`config.mk`:
```
export PLATFORM = asap7
export DESIGN_NAME = rw_unit_flat
export DESIGN_NICKNAME = d
export VERILOG_FILES = /design/src/rtl/rw_unit_pkg.sv /design/src/rtl/rw_unit_if.sv /design/src/rtl/rw_unit_regfile.sv /design/src/rtl/rw_unit.sv /design/src/flat_wrapper.sv
export SDC_FILE = /design/constraint.sdc
export NUM_CORES = 1
export LEC_CHECK = 0
export ABC_AREA = 1
export BUFFER_PORTS_ARGS = -buffer_cell BUFx2_ASAP7_75t_R
export CORE_ASPECT_RATIO = 0.6
export CORE_MARGIN = 2
export CORE_UTILIZATION = 50
export CORNER = TC
export DETAILED_ROUTE_END_ITERATION = 12
export PLACE_DENSITY = 0.72
export SETUP_SLACK_MARGIN = 10.0
export SLEW_MARGIN = 20
export SYNTH_ARGS = -nofsm -noshare
export SYNTH_HDL_FRONTEND = slang
export SYNTH_HIERARCHICAL = 1
export SYNTH_MINIMUM_KEEP_SIZE = 0
export SYNTH_SLANG_ARGS = --single-unit
```
`constraint.sdc`:
```
# times in ps, capacitances in fF
create_clock -name clk -period 1096 [get_ports clk]
set_clock_uncertainty 20 [all_clocks]
set_input_delay 54.8 -clock clk [delete_from_list [all_inputs] [get_ports clk]]
set_output_delay 54.8 -clock clk [all_outputs]
set_load 3 [all_outputs]
```
`src/rtl/rw_unit_pkg.sv`:
```
// simplerisc_pkg: widths, register indices, FSM state and writeback-source encodings.
// Latency: n/a (type and constant definitions only).
// Backpressure: n/a. Optional write-to-read bypass in the register file is enabled by RW_BYPASS_EN.
package simplerisc_pkg;

  localparam int DATA_W = 32;
  localparam int NREGS  = 16;
  localparam int ADDR_W = 4;

  // Link register written by call instructions.
  localparam logic [ADDR_W-1:0] RA_IDX = 4'd15;

  typedef enum logic [1:0] {
    IDLE    = 2'd0,
    WAIT_LD = 2'd1,
    WRITE   = 2'd2,
    DONE    = 2'd3
  } state_e;

  typedef enum logic [1:0] {
    SRC_ALU = 2'd0,
    SRC_LD  = 2'd1,
    SRC_RA  = 2'd2
  } wb_src_e;

  // Everything captured on start that is needed to perform the write later.
  typedef struct packed {
    logic              we;
    wb_src_e           src;
    logic [ADDR_W-1:0] dst;
    logic [DATA_W-1:0] alu;
    logic [DATA_W-1:0] pc;
  } wb_req_t;

  // Call outranks load, load outranks ALU.
  function automatic wb_src_e sel_src(input logic is_call, input logic is_ld);
    if (is_call) return SRC_RA;
    if (is_ld) return SRC_LD;
    return SRC_ALU;
  endfunction

  // Return address; wraps modulo 2^DATA_W.
  function automatic logic [DATA_W-1:0] ret_addr(input logic [DATA_W-1:0] pc);
    return pc + DATA_W'(4);
  endfunction

endpackage

```
`src/rtl/rw_unit_if.sv`:
```
// rw_unit_if: groups the sync-controller handshake, writeback operands and read ports.
// Latency: n/a (wires only).
// Backpressure: none; start is a pulse, ignored while busy. RW_BYPASS_EN affects only the RTL behind it.
interface rw_unit_if;
  import simplerisc_pkg::*;

  logic              start;
  logic              isWb;
  logic              isLd;
  logic              isCall;
  logic [ADDR_W-1:0] rd;
  logic [DATA_W-1:0] aluResult;
  logic [DATA_W-1:0] ldResult;
  logic [DATA_W-1:0] pc;
  logic [ADDR_W-1:0] rs1;
  logic [ADDR_W-1:0] rs2;
  logic [DATA_W-1:0] op1;
  logic [DATA_W-1:0] op2;
  logic              busy;
  logic              done;

  // Controller / operand-fetch side.
  modport master (
    output start, isWb, isLd, isCall, rd, aluResult, ldResult, pc, rs1, rs2,
    input  op1, op2, busy, done
  );

  // Writeback unit side.
  modport slave (
    input  start, isWb, isLd, isCall, rd, aluResult, ldResult, pc, rs1, rs2,
    output op1, op2, busy, done
  );

endinterface

```
`src/rtl/rw_unit_regfile.sv`:
```
// regfile: NREGS x DATA_W register array, two combinational read ports, one write port.
// Latency: write commits on the clock edge; reads are combinational.
// Backpressure: none. With RW_BYPASS_EN a read of the register being written returns the new value.
module regfile #(
  parameter int DATA_W = 32,
  parameter int NREGS  = 16,
  parameter int ADDR_W = 4
) (
  input  logic              clk_i,
  input  logic              reset_i,
  input  logic              we_i,
  input  logic [ADDR_W-1:0] waddr_i,
  input  logic [DATA_W-1:0] wdata_i,
  input  logic [ADDR_W-1:0] raddr1_i,
  input  logic [ADDR_W-1:0] raddr2_i,
  output logic [DATA_W-1:0] rdata1_o,
  output logic [DATA_W-1:0] rdata2_o
);

  logic [DATA_W-1:0] mem_q [NREGS];

  // Reset clears every register and takes priority, so a write pending on the reset edge is dropped.
  always_ff @(posedge clk_i) begin
    if (reset_i) begin
      for (int i = 0; i < NREGS; i++) begin
        mem_q[i] <= '0;
      end
    end else if (we_i) begin
      mem_q[waddr_i] <= wdata_i;
    end
  end

  // Read ports, optionally forwarding the in-flight write value.
  always_comb begin
    rdata1_o = mem_q[raddr1_i];
    rdata2_o = mem_q[raddr2_i];
`ifdef RW_BYPASS_EN
    if (we_i && (raddr1_i == waddr_i)) rdata1_o = wdata_i;
    if (we_i && (raddr2_i == waddr_i)) rdata2_o = wdata_i;
`endif
  end

endmodule

```
`src/rtl/rw_unit.sv`:
```
// rw_unit: register-writeback stage; latches the instruction on start, selects ALU/load/return-address value and writes it.
// Latency: start to done = 2 cycles (non-load) or 2+LD_WAIT cycles (load); done is a one-cycle pulse.
// Backpressure: start while busy is dropped (no queueing). RW_BYPASS_EN enables write-to-read forwarding in the regfile.
module rw_unit
  import simplerisc_pkg::*;
#(
  parameter int LD_WAIT = 1
) (
  input logic       clk,
  input logic       reset,
  rw_unit_if.slave  bus
);

  localparam logic [1:0] ST_IDLE    = IDLE;
  localparam logic [1:0] ST_WAIT_LD = WAIT_LD;
  localparam logic [1:0] ST_WRITE   = WRITE;
  localparam logic [1:0] ST_DONE    = DONE;

  // Counter preload: LD_WAIT cycles are spent in WAIT_LD, counting LD_WAIT-1 down to 0.
  localparam logic [1:0] WAIT_INIT = (LD_WAIT > 0) ? 2'(LD_WAIT - 1) : 2'd0;

  logic [1:0]        state_q, state_d;
  logic [1:0]        cnt_q, cnt_d;
  wb_req_t           req_q, req_d;
  logic              wr_en;
  logic [DATA_W-1:0] wr_dat;

  // Next-state logic: capture on start in IDLE, optional load wait, one write cycle, one done cycle.
  always_comb begin
    state_d = state_q;
    cnt_d   = cnt_q;
    req_d   = req_q;
    case (state_q)
      ST_IDLE: begin
        if (bus.start) begin
          req_d.we  = bus.isWb | bus.isCall;
          req_d.src = sel_src(bus.isCall, bus.isLd);
          req_d.dst = bus.isCall ? RA_IDX : bus.rd;
          req_d.alu = bus.aluResult;
          req_d.pc  = bus.pc;
          if (bus.isLd && (LD_WAIT > 0)) begin
            state_d = ST_WAIT_LD;
            cnt_d   = WAIT_INIT;
          end else begin
            state_d = ST_WRITE;
          end
        end
      end
      ST_WAIT_LD: begin
        if (cnt_q == 2'd0) begin
          state_d = ST_WRITE;
        end else begin
          cnt_d = cnt_q - 2'd1;
        end
      end
      ST_WRITE: state_d = ST_DONE;
      ST_DONE:  state_d = ST_IDLE;
      default:  state_d = ST_IDLE;
    endcase
  end

  // State, counter and latched request registers.
  always_ff @(posedge clk) begin
    if (reset) begin
      state_q <= ST_IDLE;
      cnt_q   <= 2'd0;
      req_q   <= '0;
    end else begin
      state_q <= state_d;
      cnt_q   <= cnt_d;
      req_q   <= req_d;
    end
  end

  // Writeback value select; load data is taken live in the WRITE cycle, not latched on start.
  always_comb begin
    case (req_q.src)
      SRC_RA:  wr_dat = ret_addr(req_q.pc);
      SRC_LD:  wr_dat = bus.ldResult;
      default: wr_dat = req_q.alu;
    endcase
  end

  assign wr_en    = (state_q == ST_WRITE) && req_q.we;
  assign bus.busy = (state_q != ST_IDLE);
  assign bus.done = (state_q == ST_DONE);

  regfile #(
    .DATA_W (DATA_W),
    .NREGS  (NREGS),
    .ADDR_W (ADDR_W)
  ) u_regfile (
    .clk_i    (clk),
    .reset_i  (reset),
    .we_i     (wr_en),
    .waddr_i  (req_q.dst),
    .wdata_i  (wr_dat),
    .raddr1_i (bus.rs1),
    .raddr2_i (bus.rs2),
    .rdata1_o (bus.op1),
    .rdata2_o (bus.op2)
  );

endmodule
```
`src/flat_wrapper.sv`:
```
// flat-port wrapper written by rule: the top's interface ports become plain ports
module rw_unit_flat import simplerisc_pkg::*;
#(
  parameter int LD_WAIT = 1
)
  (clk, reset, bus_start, bus_isWb, bus_isLd, bus_isCall, bus_rd, bus_aluResult, bus_ldResult, bus_pc, bus_rs1, bus_rs2, bus_op1, bus_op2, bus_busy, bus_done);
  rw_unit_if bus_i ();
  input logic clk;
  input logic reset;
  input wire logic [$bits(bus_i.start)-1:0] bus_start;
  input wire logic [$bits(bus_i.isWb)-1:0] bus_isWb;
  input wire logic [$bits(bus_i.isLd)-1:0] bus_isLd;
  input wire logic [$bits(bus_i.isCall)-1:0] bus_isCall;
  input wire logic [$bits(bus_i.rd)-1:0] bus_rd;
  input wire logic [$bits(bus_i.aluResult)-1:0] bus_aluResult;
  input wire logic [$bits(bus_i.ldResult)-1:0] bus_ldResult;
  input wire logic [$bits(bus_i.pc)-1:0] bus_pc;
  input wire logic [$bits(bus_i.rs1)-1:0] bus_rs1;
  input wire logic [$bits(bus_i.rs2)-1:0] bus_rs2;
  output wire logic [$bits(bus_i.op1)-1:0] bus_op1;
  output wire logic [$bits(bus_i.op2)-1:0] bus_op2;
  output wire logic [$bits(bus_i.busy)-1:0] bus_busy;
  output wire logic [$bits(bus_i.done)-1:0] bus_done;
  assign bus_i.start = bus_start;
  assign bus_i.isWb = bus_isWb;
  assign bus_i.isLd = bus_isLd;
  assign bus_i.isCall = bus_isCall;
  assign bus_i.rd = bus_rd;
  assign bus_i.aluResult = bus_aluResult;
  assign bus_i.ldResult = bus_ldResult;
  assign bus_i.pc = bus_pc;
  assign bus_i.rs1 = bus_rs1;
  assign bus_i.rs2 = bus_rs2;
  assign bus_op1 = bus_i.op1;
  assign bus_op2 = bus_i.op2;
  assign bus_busy = bus_i.busy;
  assign bus_done = bus_i.done;
  rw_unit #(.LD_WAIT(LD_WAIT)) u_core (.clk(clk), .reset(reset), .bus(bus_i));
endmodule
```
After elaboration in Yosys (flattened, before gate mapping)
Memories as Yosys holds them, arrays and structs flattened. Cells that the tools add are included.

Register bits: 75. Bits in writable memories: 512. Input bits: 114. Output and inout bits: 66. Memories kept: 1.

Memory list: u_core.u_regfile.mem_q (words 16, width 32, rd ports 2, clocked after memory_dff 0, write ports 16, line rw_unit_regfile.sv:20) `logic [DATA_W-1:0] mem_q [NREGS];`.

$add $sub $neg: 2. Equality and inequality tests: 9. Mux-type cells: 29. Bitwise logic cells: 1. Reduce and logical (&&, ||, !) cells: 9.

Operators with widths (count): one-hot mux 32 bit (2 select lines) (1); adder 32 x 3 -> 32 bit, second input constant (1); two-way mux 32 bit (1); OR reduction 32 bit (1); two-way mux 2 bit (10); two-way mux 1 bit (13); two-way mux 4 bit (2); one-hot mux 2 bit (4 select lines) (1); equality test 2 bit, second input constant (3); inequality test 2 bit, second input constant (3); equality test 2 x 1 -> 1 bit, second input constant (2); logical NOT 2 bit (2); one-hot mux 2 bit (2 select lines) (1); AND reduction 2 bit (2); AND reduction 4 bit (1); nonzero test 2 bit (2); inequality test 2 x 1 -> 1 bit, second input constant (1); subtractor 2 x 1 -> 2 bit, second input constant (1); logical AND 1 bit (1); OR 1 bit (1).

Depth between registers and ports, before layout
Gate-level depths: netlist (run 1).

Word-level depth: 8. Mapped depth: 12. Depth with buffers taken out: 10.

Modules after synthesis
Netlist (run 1), hierarchy kept.

By module, submodules not included: regfile (times used 1, cells an instance 3871, area each 524.836 sq um, seq. area each 149.299 sq um); rw_unit (times used 1, cells an instance 544, area each 65.741 sq um, seq. area each 21.870 sq um).

Least setup slack after synthesis (run 1)
OpenSTA, ideal clock, no wires.

Kind: reg-to-reg. Start: register u_core/req_q[4] (netlist name). End: memory u_core.u_regfile.mem_q[7][19]. Library setup time: 21.6 ps. Arrival time: 329.5 ps. Setup slack: 724.9 ps. Stages on the path, launching flop included: 11. Clock period less this slack: 371.1 ps. Path through: DFFHQNx1 -> NOR2x1 -> NAND2x2 -> NOR2x2 -> NAND2x2 -> OA21x2 -> AO21x2 -> BUFx2 -> BUFx2 -> NAND3x1 -> OAI21x1.

RTL lines: from (decl) (line rw_unit.sv:24) `wb_req_t req_q, req_d;`; from (signal assigned) (line rw_unit.sv:71) `req_q <= req_d;`; to (decl) (line rw_unit_regfile.sv:20).

Worst setup path in the final report (run 1)
Start: input bus_rs1[0]. End: output bus_op1[16].

Cells in the longest elaborated chain, start to end: 1.

Ends and longest elaborated chain: from (decl) (line flat_wrapper.sv:18) `input wire logic [$bits(bus_i.rs1)-1:0] bus_rs1;`; memory (16 x 32 bit); to (decl) (line flat_wrapper.sv:20) `output wire logic [$bits(bus_i.op1)-1:0] bus_op1;`.

No other way between the ends.

==> run_results.csv, run 1 <==
group,metric,value,unit
logic_synthesis,synth.area.top_cells,"DFFHQNx1 (29%), OAI21x1 (16%), AOI21x1 (14%)",
setup_path,critical-path-top-delay-family,"buffers and inverters",
logic_synthesis,synth.avg_cell_area,0.1338,µm²
logic_synthesis,ys_seq_area_share,28.98,%
run,cap_violations,0,
layout,area_growth,3.488,%
clock_network,cts-hold-fix-buffers,161,
layout,nFillCells,5759,
floorplan,dieArea,1481,µm²
clock_network,clock_latency,94,ps
layout,seqCellArea,171.2,µm²
timing,rsz0062_at_grt,"false",
floorplan,std_cell_rows,98,
clock_network,cts_tree,"done",
route,ant_nets,0,
worst_hold_path,min_path_type,"in2reg",
setup_path,crit_type,"in2out",
pwr,power_density,2658,nW/µm²
timing,final_hold_viol_count,0,
setup_path,cp_max_fo,76,
clock_network,clkTransAtPathRegs,19,ps
placed_design,io_buffers,179,
route,dr_total_vias,42577,
setup_path,end_kind,"output pin",
timing,worstMarginPinSlew,272.3,ps
timing,finalSetupViolCount,0,
grt,grt_pass1_wl,22.95,mm
setup_path,arrival,599,ps
clock_network,h-tree-depth,1,
floorplan,die_x,48.37,µm
route,route.detailed.drc,0,
pwr,ir_drop,0.001594,V
clock_network,cts_buffers,31,
logic_synthesis,ys_ff_latch,587,
clock_network,ctsLongestPathBuffers,3,
setup_path,critPathSlowestCell,"BUFx3",
layout,post-route-util,52.16,%
grt,grt_start_max_net_pins,148,
timing,finalCriticalPeriod,674.2,ps
floorplan,io_pins,180,
clock_network,post-cts-setup-buffers,0,
floorplan,die_h,30.62,µm
route,firstDrtPassIters,7,
grt,grt_overflow,0,
layout,multi_input_area,367.7,µm²
route,wl_m3,7.304,mm
setup_path,critPathBufInv,5,
setup_path,critPathRequiredTime,1021,ps
route,drt_iter0_markers,813,
grt,grt_pass1_vias,37053,
layout,fin_nets,4541,
floorplan,core,1172,µm²
logic_synthesis,synthCells,4415,
logic_synthesis,synth_nets,4529,
logic_synthesis,ys_types,35,
logic_synthesis,yosysWarnings,34,
logic_synthesis,yosysTopAreaCellShare,28.98,%
logic_synthesis,yosys.area.top_type,"DFFHQNx1",
logic_synthesis,synth-async-reset-ratio,0,%
placed_design,dpl.hpwl,8.972,mm
clock_network,cts_resized,0,
clock_network,cts_sinks,587,
timing,finalCritPeriodShare,61.52,%
setup_path,startpoint,"bus_rs1[0]",
route,m4WireLength,2.034,mm
logic_synthesis,synthFlopType,"DFFHQNx1",
route,wl_per_cell,3.326,µm
timing,hold_slack,6.176,ps
timing,slew_viol_final,0,
run_status,status,"finished, final reports clean",
setup_path,path_cells,"BUFx8 -> BUFx24 -> INVx11 -> BUFx3 -> NOR2x1 -> OAI21x1 -> AOI21x1 -> NAND2x1 -> NAND2x1 -> BUFx2",
timing,slew-limit-headroom,14.91,%
logic_synthesis,syn_area,590.6,µm²
worst_hold_path,min_from,"bus_pc[16]",
route,drt-m2-wl,5.957,mm
layout,diodes,0,
timing,fmax,1483,MHz
floorplan,start_util,50.41,%
timing,final.setup.tns,0,ps
setup_path,cpMostUsedCell,"NAND2x1",
clock_network,clk_root_buffer_cell,"BUFx16f",
route,drt-total-wl,15.62,mm
setup_path,slowest_delay,113,ps
grt,grtUsageTotal,12.39,%
setup_path,crit_path_start_kind,"input pin",
pwr,p_leak,495.2,nW
setup_path,rr_startpoint,"u_core/req_q[69]",
layout,drive_above_1_share,17.91,%
route,via_per_inst,9.067,
placed_design,gp_congestion,0.5705,
[worst register-to-register path: stages, from the launching register on]
cell and delay, ps:
DFFHQNx1 58, INVx1 16, NOR2x1 86, NOR2x1 139
AO22x1 71, AO21x1 92, NAND3x1 74, OAI21x1 18
[flip-flops by register name (all words and copies together), names as in the netlist]
name,count
u_core/cnt_q,2
u_core/state_q,2
u_core/req_q,71
u_core/u_regfile/mem_q,512
[placed cells by master, fill, tap and decap left out, types with 71 or more instances in the layout]
cell type / instances
AND2x2: 124
AO21x1: 144
AOI21x1: 721
BUFx2: 336
BUFx3: 71
DFFHQNx1: 587
INVx1: 149
NAND2x1: 498
NAND3x1: 517
NOR2x1: 183
OA21x2: 106
OAI21x1: 807
[metrics by stage]
stage / std cells / setup WS [ps] / total power, mW / cell area [µm²]
after floorplan: 4415 / 724.9 / 0.9929 / 590.6
after global placement: 4458 / 519.8 / 1.036 / 575.4
after detailed placement: 4460 / 516.0 / 1.038 / 575.7
after CTS: 4677 / 517.0 / 1.615 / 605.4
after global routing: 4696 / 413.3 / 1.654 / 611.2
final: 4696 / 421.8 / 1.625 / 611.2
[synthesized netlist by cell type, types with 22 or more instances]
master and count:
OAI21x1 807, AOI21x1 721, DFFHQNx1 587, NAND3x1 517, NAND2x1 498, BUFx2 218
NOR2x1 183, INVx1 154, AO21x1 144, AND2x2 124, OA21x2 106, BUFx3 86
BUFx6f 70, BUFx4f 59, AO22x1 31, OA211x2 22
[final cells by class]
class / instances / share of cell area, %
Tap cell: 246 / 1.174
Inverter: 162 / 1.267
Clock buffer: 47 / 2.748
Clock inverter: 9 / 0.1956
Multi-Input combinational cell: 3202 / 60.17
Sequential cell: 587 / 28.01
Timing Repair Buffer: 443 / 6.441
[cells by family after synthesis]
| family | Yosys count | synth area share (%) |
|---|---|---|
| AOI/OAI and AO/OA | 1835 | 35.34 |
| DFF | 587 | 28.98 |
| and+or+nand+nor | 1362 | 26.79 |
| xor gates and xnor gates | 5 | 0.1383 |
| buffers and inverters | 626 | 8.749 |
[metal layers]
layer / share of wire, % / global-route usage, % / vias up
M3: 47 / 24.48 / 3228
M5: 2.1 / 1.489 / 0
M7: 0 / 0 / -
M6: 0 / 0 / 0
M4: 13 / 2.849 / 274
M1: - / - / 15088
M2: 38 / 31.35 / 23987
[path summary, 6_finish.rpt]
path         slack (ps)                             end  depth (start not counted)
max reg2reg         506   u_core/u_regfile/mem_q[4][12]                          7
min                   6                u_core/req_q[16]                          4
min reg2reg          32  u_core/u_regfile/mem_q[13][20]                          1
max                 422                     bus_op1[16]                         10
[where the power goes]
group          switching (mW)  total (mW)  internal [mW]
combinational           0.270       0.381          0.110
sequential            0.00830       0.655          0.646
clock                   0.242       0.589          0.347
total                   0.520        1.62           1.10
Power figures use the tool's default switching activity.
==> run 2: changes to the inputs <==
clock period = 655 ps   (was 1096 ps; I/O delays follow)
==> run_results.csv, run 2 (synthesis results as in run 1) <==
group,metric,value,unit
layout,drive_above_1_share,20.57,%
route,drt_iter0_markers,770,
layout,post-route-util,53.04,%
layout,fin_area,621.4,µm²
timing,rsz0062_at_grt,"false",
layout,largest_registers,"u_core/u_regfile/mem_q: 512 flops, u_core/req_q: 71 flops",
grt,grtUsageTotal,12.76,%
timing,finalSetupViolCount,0,
setup_path,r2r_slack,127,ps
timing,final.setup.tns,0,ps
clock_network,ctsLongestPathBuffers,3,
floorplan,std_cell_rows,98,
route,firstDrtPassIters,4,
placed_design,io_buffers,179,
grt,grt_pass1_vias,38043,
clock_network,clk_root_buffer_cell,"BUFx16f",
layout,largest_reg_flops,512,
layout,multi_input_area,367.7,µm²
run_status,status,"finished, final reports clean",
pwr,p_leak,507.6,nW
placed_design,placed_area,580.9,µm²
route,route.detailed.drc,0,
route,wl_m3,7.683,mm
timing,hold_slack,9.717,ps
route,ant_nets,0,
clock_network,post-cts-setup-buffers,0,
clock_network,clock_latency,95,ps
layout,diodes,0,
layout,final_common_cell,"OAI21x1",
floorplan,dieArea,1481,µm²
route,wl_per_cell,3.338,µm
layout,area_growth,5.219,%
route,dr_total_vias,43548,
grt,grt_overflow,0,
route,via_per_inst,8.988,
clock_network,cts-hold-fix-buffers,278,
clock_network,h-tree-depth,1,
setup_path,rr_endpoint,"u_core/u_regfile/mem_q[6][12]",
run,cap_violations,0,
layout,top_register,"u_core/u_regfile/mem_q",
floorplan,start_util,50.41,%
floorplan,die_x,48.37,µm
setup_path,arrival,584,ps
pwr,ir_drop,0.003081,V
setup_path,crit_type,"reg2reg",
floorplan,core,1172,µm²
timing,finalCriticalPeriod,527.6,ps
setup_path,r2r_cells,8,
timing,final_hold_viol_count,0,
pwr,p_seq_share,40.3,%
grt,grt_pass1_wl,23.58,mm
pwr,clock_power_share,35.3,%
grt,grt_start_max_net_pins,130,
timing,slew_viol_final,0,
setup_path,crit_path_start_kind,"flop",
layout,seqCellArea,171.2,µm²
floorplan,io_pins,180,
timing,finalCritPeriodShare,80.55,%
clock_network,cts_buffers,30,
clock_network,clkTransAtPathRegs,19,ps
pwr,power.switching,881.6,µW
setup_path,end_kind,"flop",
route,drt-total-wl,16.17,mm
clock_network,cts_resized,0,
placed_design,gp_congestion,0.5737,
worst_hold_path,min_from,"bus_pc[24]",
worst_hold_path,holdPathEnd,"u_core/req_q[24]",
setup_path,rr_startpoint,"u_core/req_q[69]",
timing,slew-limit-headroom,16.76,%
clock_network,cts_sinks,587,
pwr,combPwrFrac,24.4,%
timing,worstMarginPinSlew,266.4,ps
layout,final_cell_mix,"OAI21x1 (807), AOI21x1 (721), DFFHQNx1 (587), NAND3x1 (517), NAND2x1 (498)",
placed_design,dpl.hpwl,9.573,mm
layout,fin_nets,4689,
worst_hold_path,min_path_type,"in2reg",
pwr,p_int,1.832,mW
route,m4WireLength,2.110,mm
clock_network,cts_tree,"done",
pwr,power_density,4368,nW/µm²
worst_hold_path,hold_depth,6,
timing,fmax,1895,MHz
layout,nFillCells,5637,
pwr,switching_share,32.48,%
floorplan,die_h,30.62,µm
setup_path,critPathRequiredTime,712,ps
route,drt-m2-wl,6.027,mm
setup_path,cp_max_fo,33,
run 2: how the worst max path moves through the flow:
stage,from,endpoint,cells past startpoint
global placement,u_core/req_q[69],u_core/u_regfile/mem_q[3][13],8
detailed placement,u_core/req_q[69],u_core/u_regfile/mem_q[6][13],8
global route,u_core/req_q[69],u_core/u_regfile/mem_q[6][12],8
finish,u_core/req_q[69],u_core/u_regfile/mem_q[6][12],8
CTS,u_core/req_q[69],u_core/u_regfile/mem_q[6][13],8
floorplan,u_core/req_q[4],u_core/u_regfile/mem_q[7][19],10
run 2: area by class of cell:
cell class / count / share of cell area [%]
clock buffer: 46 / 2.583
clock inverter: 10 / 0.1854
inverter: 162 / 1.246
multi-input combinational: 3202 / 59.18
sequential: 587 / 27.55
tap: 246 / 1.154
timing repair buffer: 592 / 8.107
run 2: power groups by stage:
stage	Clock, mW	Sequential [mW]	Combinational (mW)
after floorplan	0	1.13	0.528
final	0.958	1.10	0.661
after global routing	0.982	1.09	0.680
after global placement	0	1.13	0.605
after CTS	0.951	1.10	0.643
after detailed placement	0	1.13	0.607
run 2: routing by layer:
| layer | GRT usage, % | vias to the layer above | part of all wire [%] |
|---|---|---|---|
| M1 | - | 15387 | - |
| M2 | 31.91 | 24543 | 37 |
| M3 | 25.41 | 3337 | 48 |
| M4 | 2.993 | 279 | 13 |
| M5 | 1.636 | 2 | 2.2 |
| M6 | 0 | 0 | 0 |
| M7 | 0 | - | 0 |
run 2: critical path, stage by stage (launching register included):
cell      delay (ps)
DFFHQNx1          59
INVx1             17
NOR2x1            12
BUFx3             40
NOR2x1            97
AO22x1            61
AO21x1            91
NAND3x1           58
OAI21x1           17
run 2: through the flow:
step | power [mW] | instances | worst slack (ps)
floorplan | 1.661 | 4415 | 283.9
global placement | 1.739 | 4497 | 169.2
detailed placement | 1.742 | 4497 | 162.8
CTS | 2.692 | 4831 | 144.2
global route | 2.756 | 4845 | 117.6
finish | 2.714 | 4845 | 127.4
==> run 3: changes to the inputs <==
ABC_AREA = 0   (was 1)
clock period = 500 ps   (was 655 ps; I/O delays follow)
==> run_results.csv, run 3 <==
group,metric,value,unit
timing,worstMarginPinSlew,334.0,ps
timing,finalCritPeriodShare,95.19,%
logic_synthesis,synth.avg_cell_area,0.1231,µm²
route,route.detailed.drc,0,
clock_network,cts_buffers,30,
floorplan,core,1015,µm²
layout,drive_above_1_share,42.71,%
timing,final_hold_viol_count,0,
clock_network,cts_resized,0,
floorplan,start_util,50.68,%
logic_synthesis,yosysTopAreaCellShare,33.27,%
clock_network,clkTransAtPathRegs,20,ps
floorplan,std_cell_rows,91,
layout,final_cell_mix,"NAND2x1 (614), OA211x2 (601), DFFHQNx1 (587), BUFx2 (550), OA21x2 (337)",
route,dr_total_vias,42440,
timing,hold_slack,7.346,ps
logic_synthesis,synthFlopType,"DFFHQNx1",
layout,top_register,"u_core/u_regfile/mem_q",
worst_hold_path,min_from,"bus_ldResult[29]",
route,drt-total-wl,14.71,mm
logic_synthesis,synth_nets,4294,
route,via_per_inst,9.098,
grt,grt_start_max_net_pins,113,
pwr,ir_drop,0.003040,V
route,ant_nets,0,
floorplan,die_x,45.41,µm
layout,fin_nets,4527,
pwr,power_density,5737,nW/µm²
grt,grt_pass1_wl,21.37,mm
run,cap_violations,0,
setup_path,arrival,543,ps
layout,final_common_cell,"NAND2x1",
placed_design,io_buffers,179,
logic_synthesis,ys_ff_latch,587,
layout,fin_area,550.1,µm²
clock_network,ctsLongestPathBuffers,3,
grt,grt_overflow,0,
route,drt_iter0_markers,1505,
logic_synthesis,ys_types,36,
clock_network,clk_root_buffer_cell,"BUFx8",
timing,finalCriticalPeriod,475.9,ps
timing,rsz0062_at_grt,"false",
timing,slew_viol_final,17,
logic_synthesis,ys_seq_area_share,33.27,%
setup_path,crit_path_start_kind,"flop",
setup_path,end_kind,"flop",
pwr,p_leak,528.5,nW
layout,diodes,0,
logic_synthesis,synthTopCellsByCount,"NAND2x1 (614), OA211x2 (601), DFFHQNx1 (587), BUFx2 (339), OA21x2 (337)",
logic_synthesis,synthCells,4180,
timing,slew-limit-headroom,-4.384,%
clock_network,h-tree-depth,1,
setup_path,critPathRequiredTime,567,ps
clock_network,cts_sinks,587,
clock_network,clock_latency,109,ps
route,wl_per_cell,3.154,µm
setup_path,rr_startpoint,"u_core/req_q[2]",
placed_design,gp_congestion,0.5708,
run_status,status,"complete, but fails checks",
route,firstDrtPassIters,4,
placed_design,dpl.hpwl,8.482,mm
floorplan,die_h,28.85,µm
worst_hold_path,min_path_type,"in2reg",
timing,finalSetupViolCount,0,
layout,largest_registers,"u_core/u_regfile/mem_q: 512 flops, u_core/req_q: 71 flops",
setup_path,crit_type,"reg2reg",
grt,grt_pass1_vias,36055,
floorplan,io_pins,180,
timing,fmax,2101,MHz
floorplan,dieArea,1310,µm²
logic_synthesis,yosysWarnings,34,
logic_synthesis,synth-async-reset-ratio,0,%
logic_synthesis,yosysMostFrequentCell,"NAND2x1",
clock_network,cts_tree,"done",
logic_synthesis,synth.area.top_cells,"DFFHQNx1 (33%), OA211x2 (14%), NAND2x1 (10%)",
layout,largest_reg_flops,512,
layout,nFillCells,5028,
setup_path,startpoint,"u_core/req_q[2]",
logic_synthesis,yosys.area.top_type,"DFFHQNx1",
grt,grtUsageTotal,12.82,%
logic_synthesis,syn_area,514.4,µm²
layout,area_growth,6.935,%
run_status,violations,"slew limit",
timing,final.setup.tns,0,ps
setup_path,cp_max_fo,16,
placed_design,placed_area,509.1,µm²
-- run 3: cell types whose count changed after synthesis, moves of 121 or more --
cell	delta
INVx1	+141
AND3x1	+188
NAND3x1	-517
OA21x2	+231
OAI21x1	-530
AOI21x1	-713
OA33x2	+128
BUFx2	+121
OA211x2	+579
-- run 3: cell type report --
class                           instances  area, µm²  share of cell area, %
Inverter                              295      12.99                  2.362
Clock buffer                           44      11.94                  2.171
Clock inverter                         12      1.589                 0.2889
Sequential cell                       587      171.2                  31.12
Multi-Input combinational cell       2834      292.5                  53.17
Tap cell                              228      6.648                  1.209
Timing Repair Buffer                  665      53.29                  9.688
-- run 3: final timing paths --
check | endpoint | cells past startpoint | slack (ps)
min | u_core/u_regfile/mem_q[13][29] | 6 | 7
max | u_core/u_regfile/mem_q[10][21] | 7 | 24
max reg2reg | u_core/u_regfile/mem_q[10][21] | 7 | 24
min reg2reg | u_core/cnt_q[1] | 1 | 40
-- run 3: where the power goes --
part           switching, mW  internal [mW]
combinational          0.392          0.276
sequential            0.0283           1.42
clock                  0.520          0.517
-- run 3: per-layer routing --
metal  vias up  wire (µm)  track usage [%]
M7           -          0                0
M6           6          2                0
M5           8        457            2.099
M4         410       2197            3.807
M3        3778       6824            25.33
M2       22933       5231            31.10
M1       15305          -                -
-- run 3: worst max-delay path, cell delays in order (launching register included) --
cell	delay, ps
DFFHQNx1	74
OR4x1	70
OR3x2	65
OR3x1	59
XNOR2x2	37
OAI22x1	57
AND3x1	44
AO21x1	17
-- run 3: cells by family (layout without fill, tap and decap cells) --
group | after synthesis | after routing | synth area share [%]
flip-flops | 587 | 587 | 33.27
buffers and inverters | 759 | 1016 | 9.872
XOR/XNOR | 9 | 9 | 0.2806
AO/OA/AOI/OAI | 1649 | 1649 | 36.45
AND/OR/NAND/NOR | 1176 | 1176 | 20.13
-- run 3: per-stage QoR --
stage,std cells,power (mW),util (%),setup slack (ps)
floorplan,4180,1.995,-,111.2
global placement,4237,2.099,50.16,44.19
detailed placement,4237,2.101,50.16,41.99
CTS,4664,3.142,54.15,30.29
global route,4665,3.211,54.20,12.90
finish,4665,3.156,54.20,24.07
-- run 3: what timing repair did --
item | CTS | global route
hold buffers | 371 | 0
setup endpoints to repair | 0 | 0
hold endpoints to repair | 283 | 0
setup buffers | 0 | 0
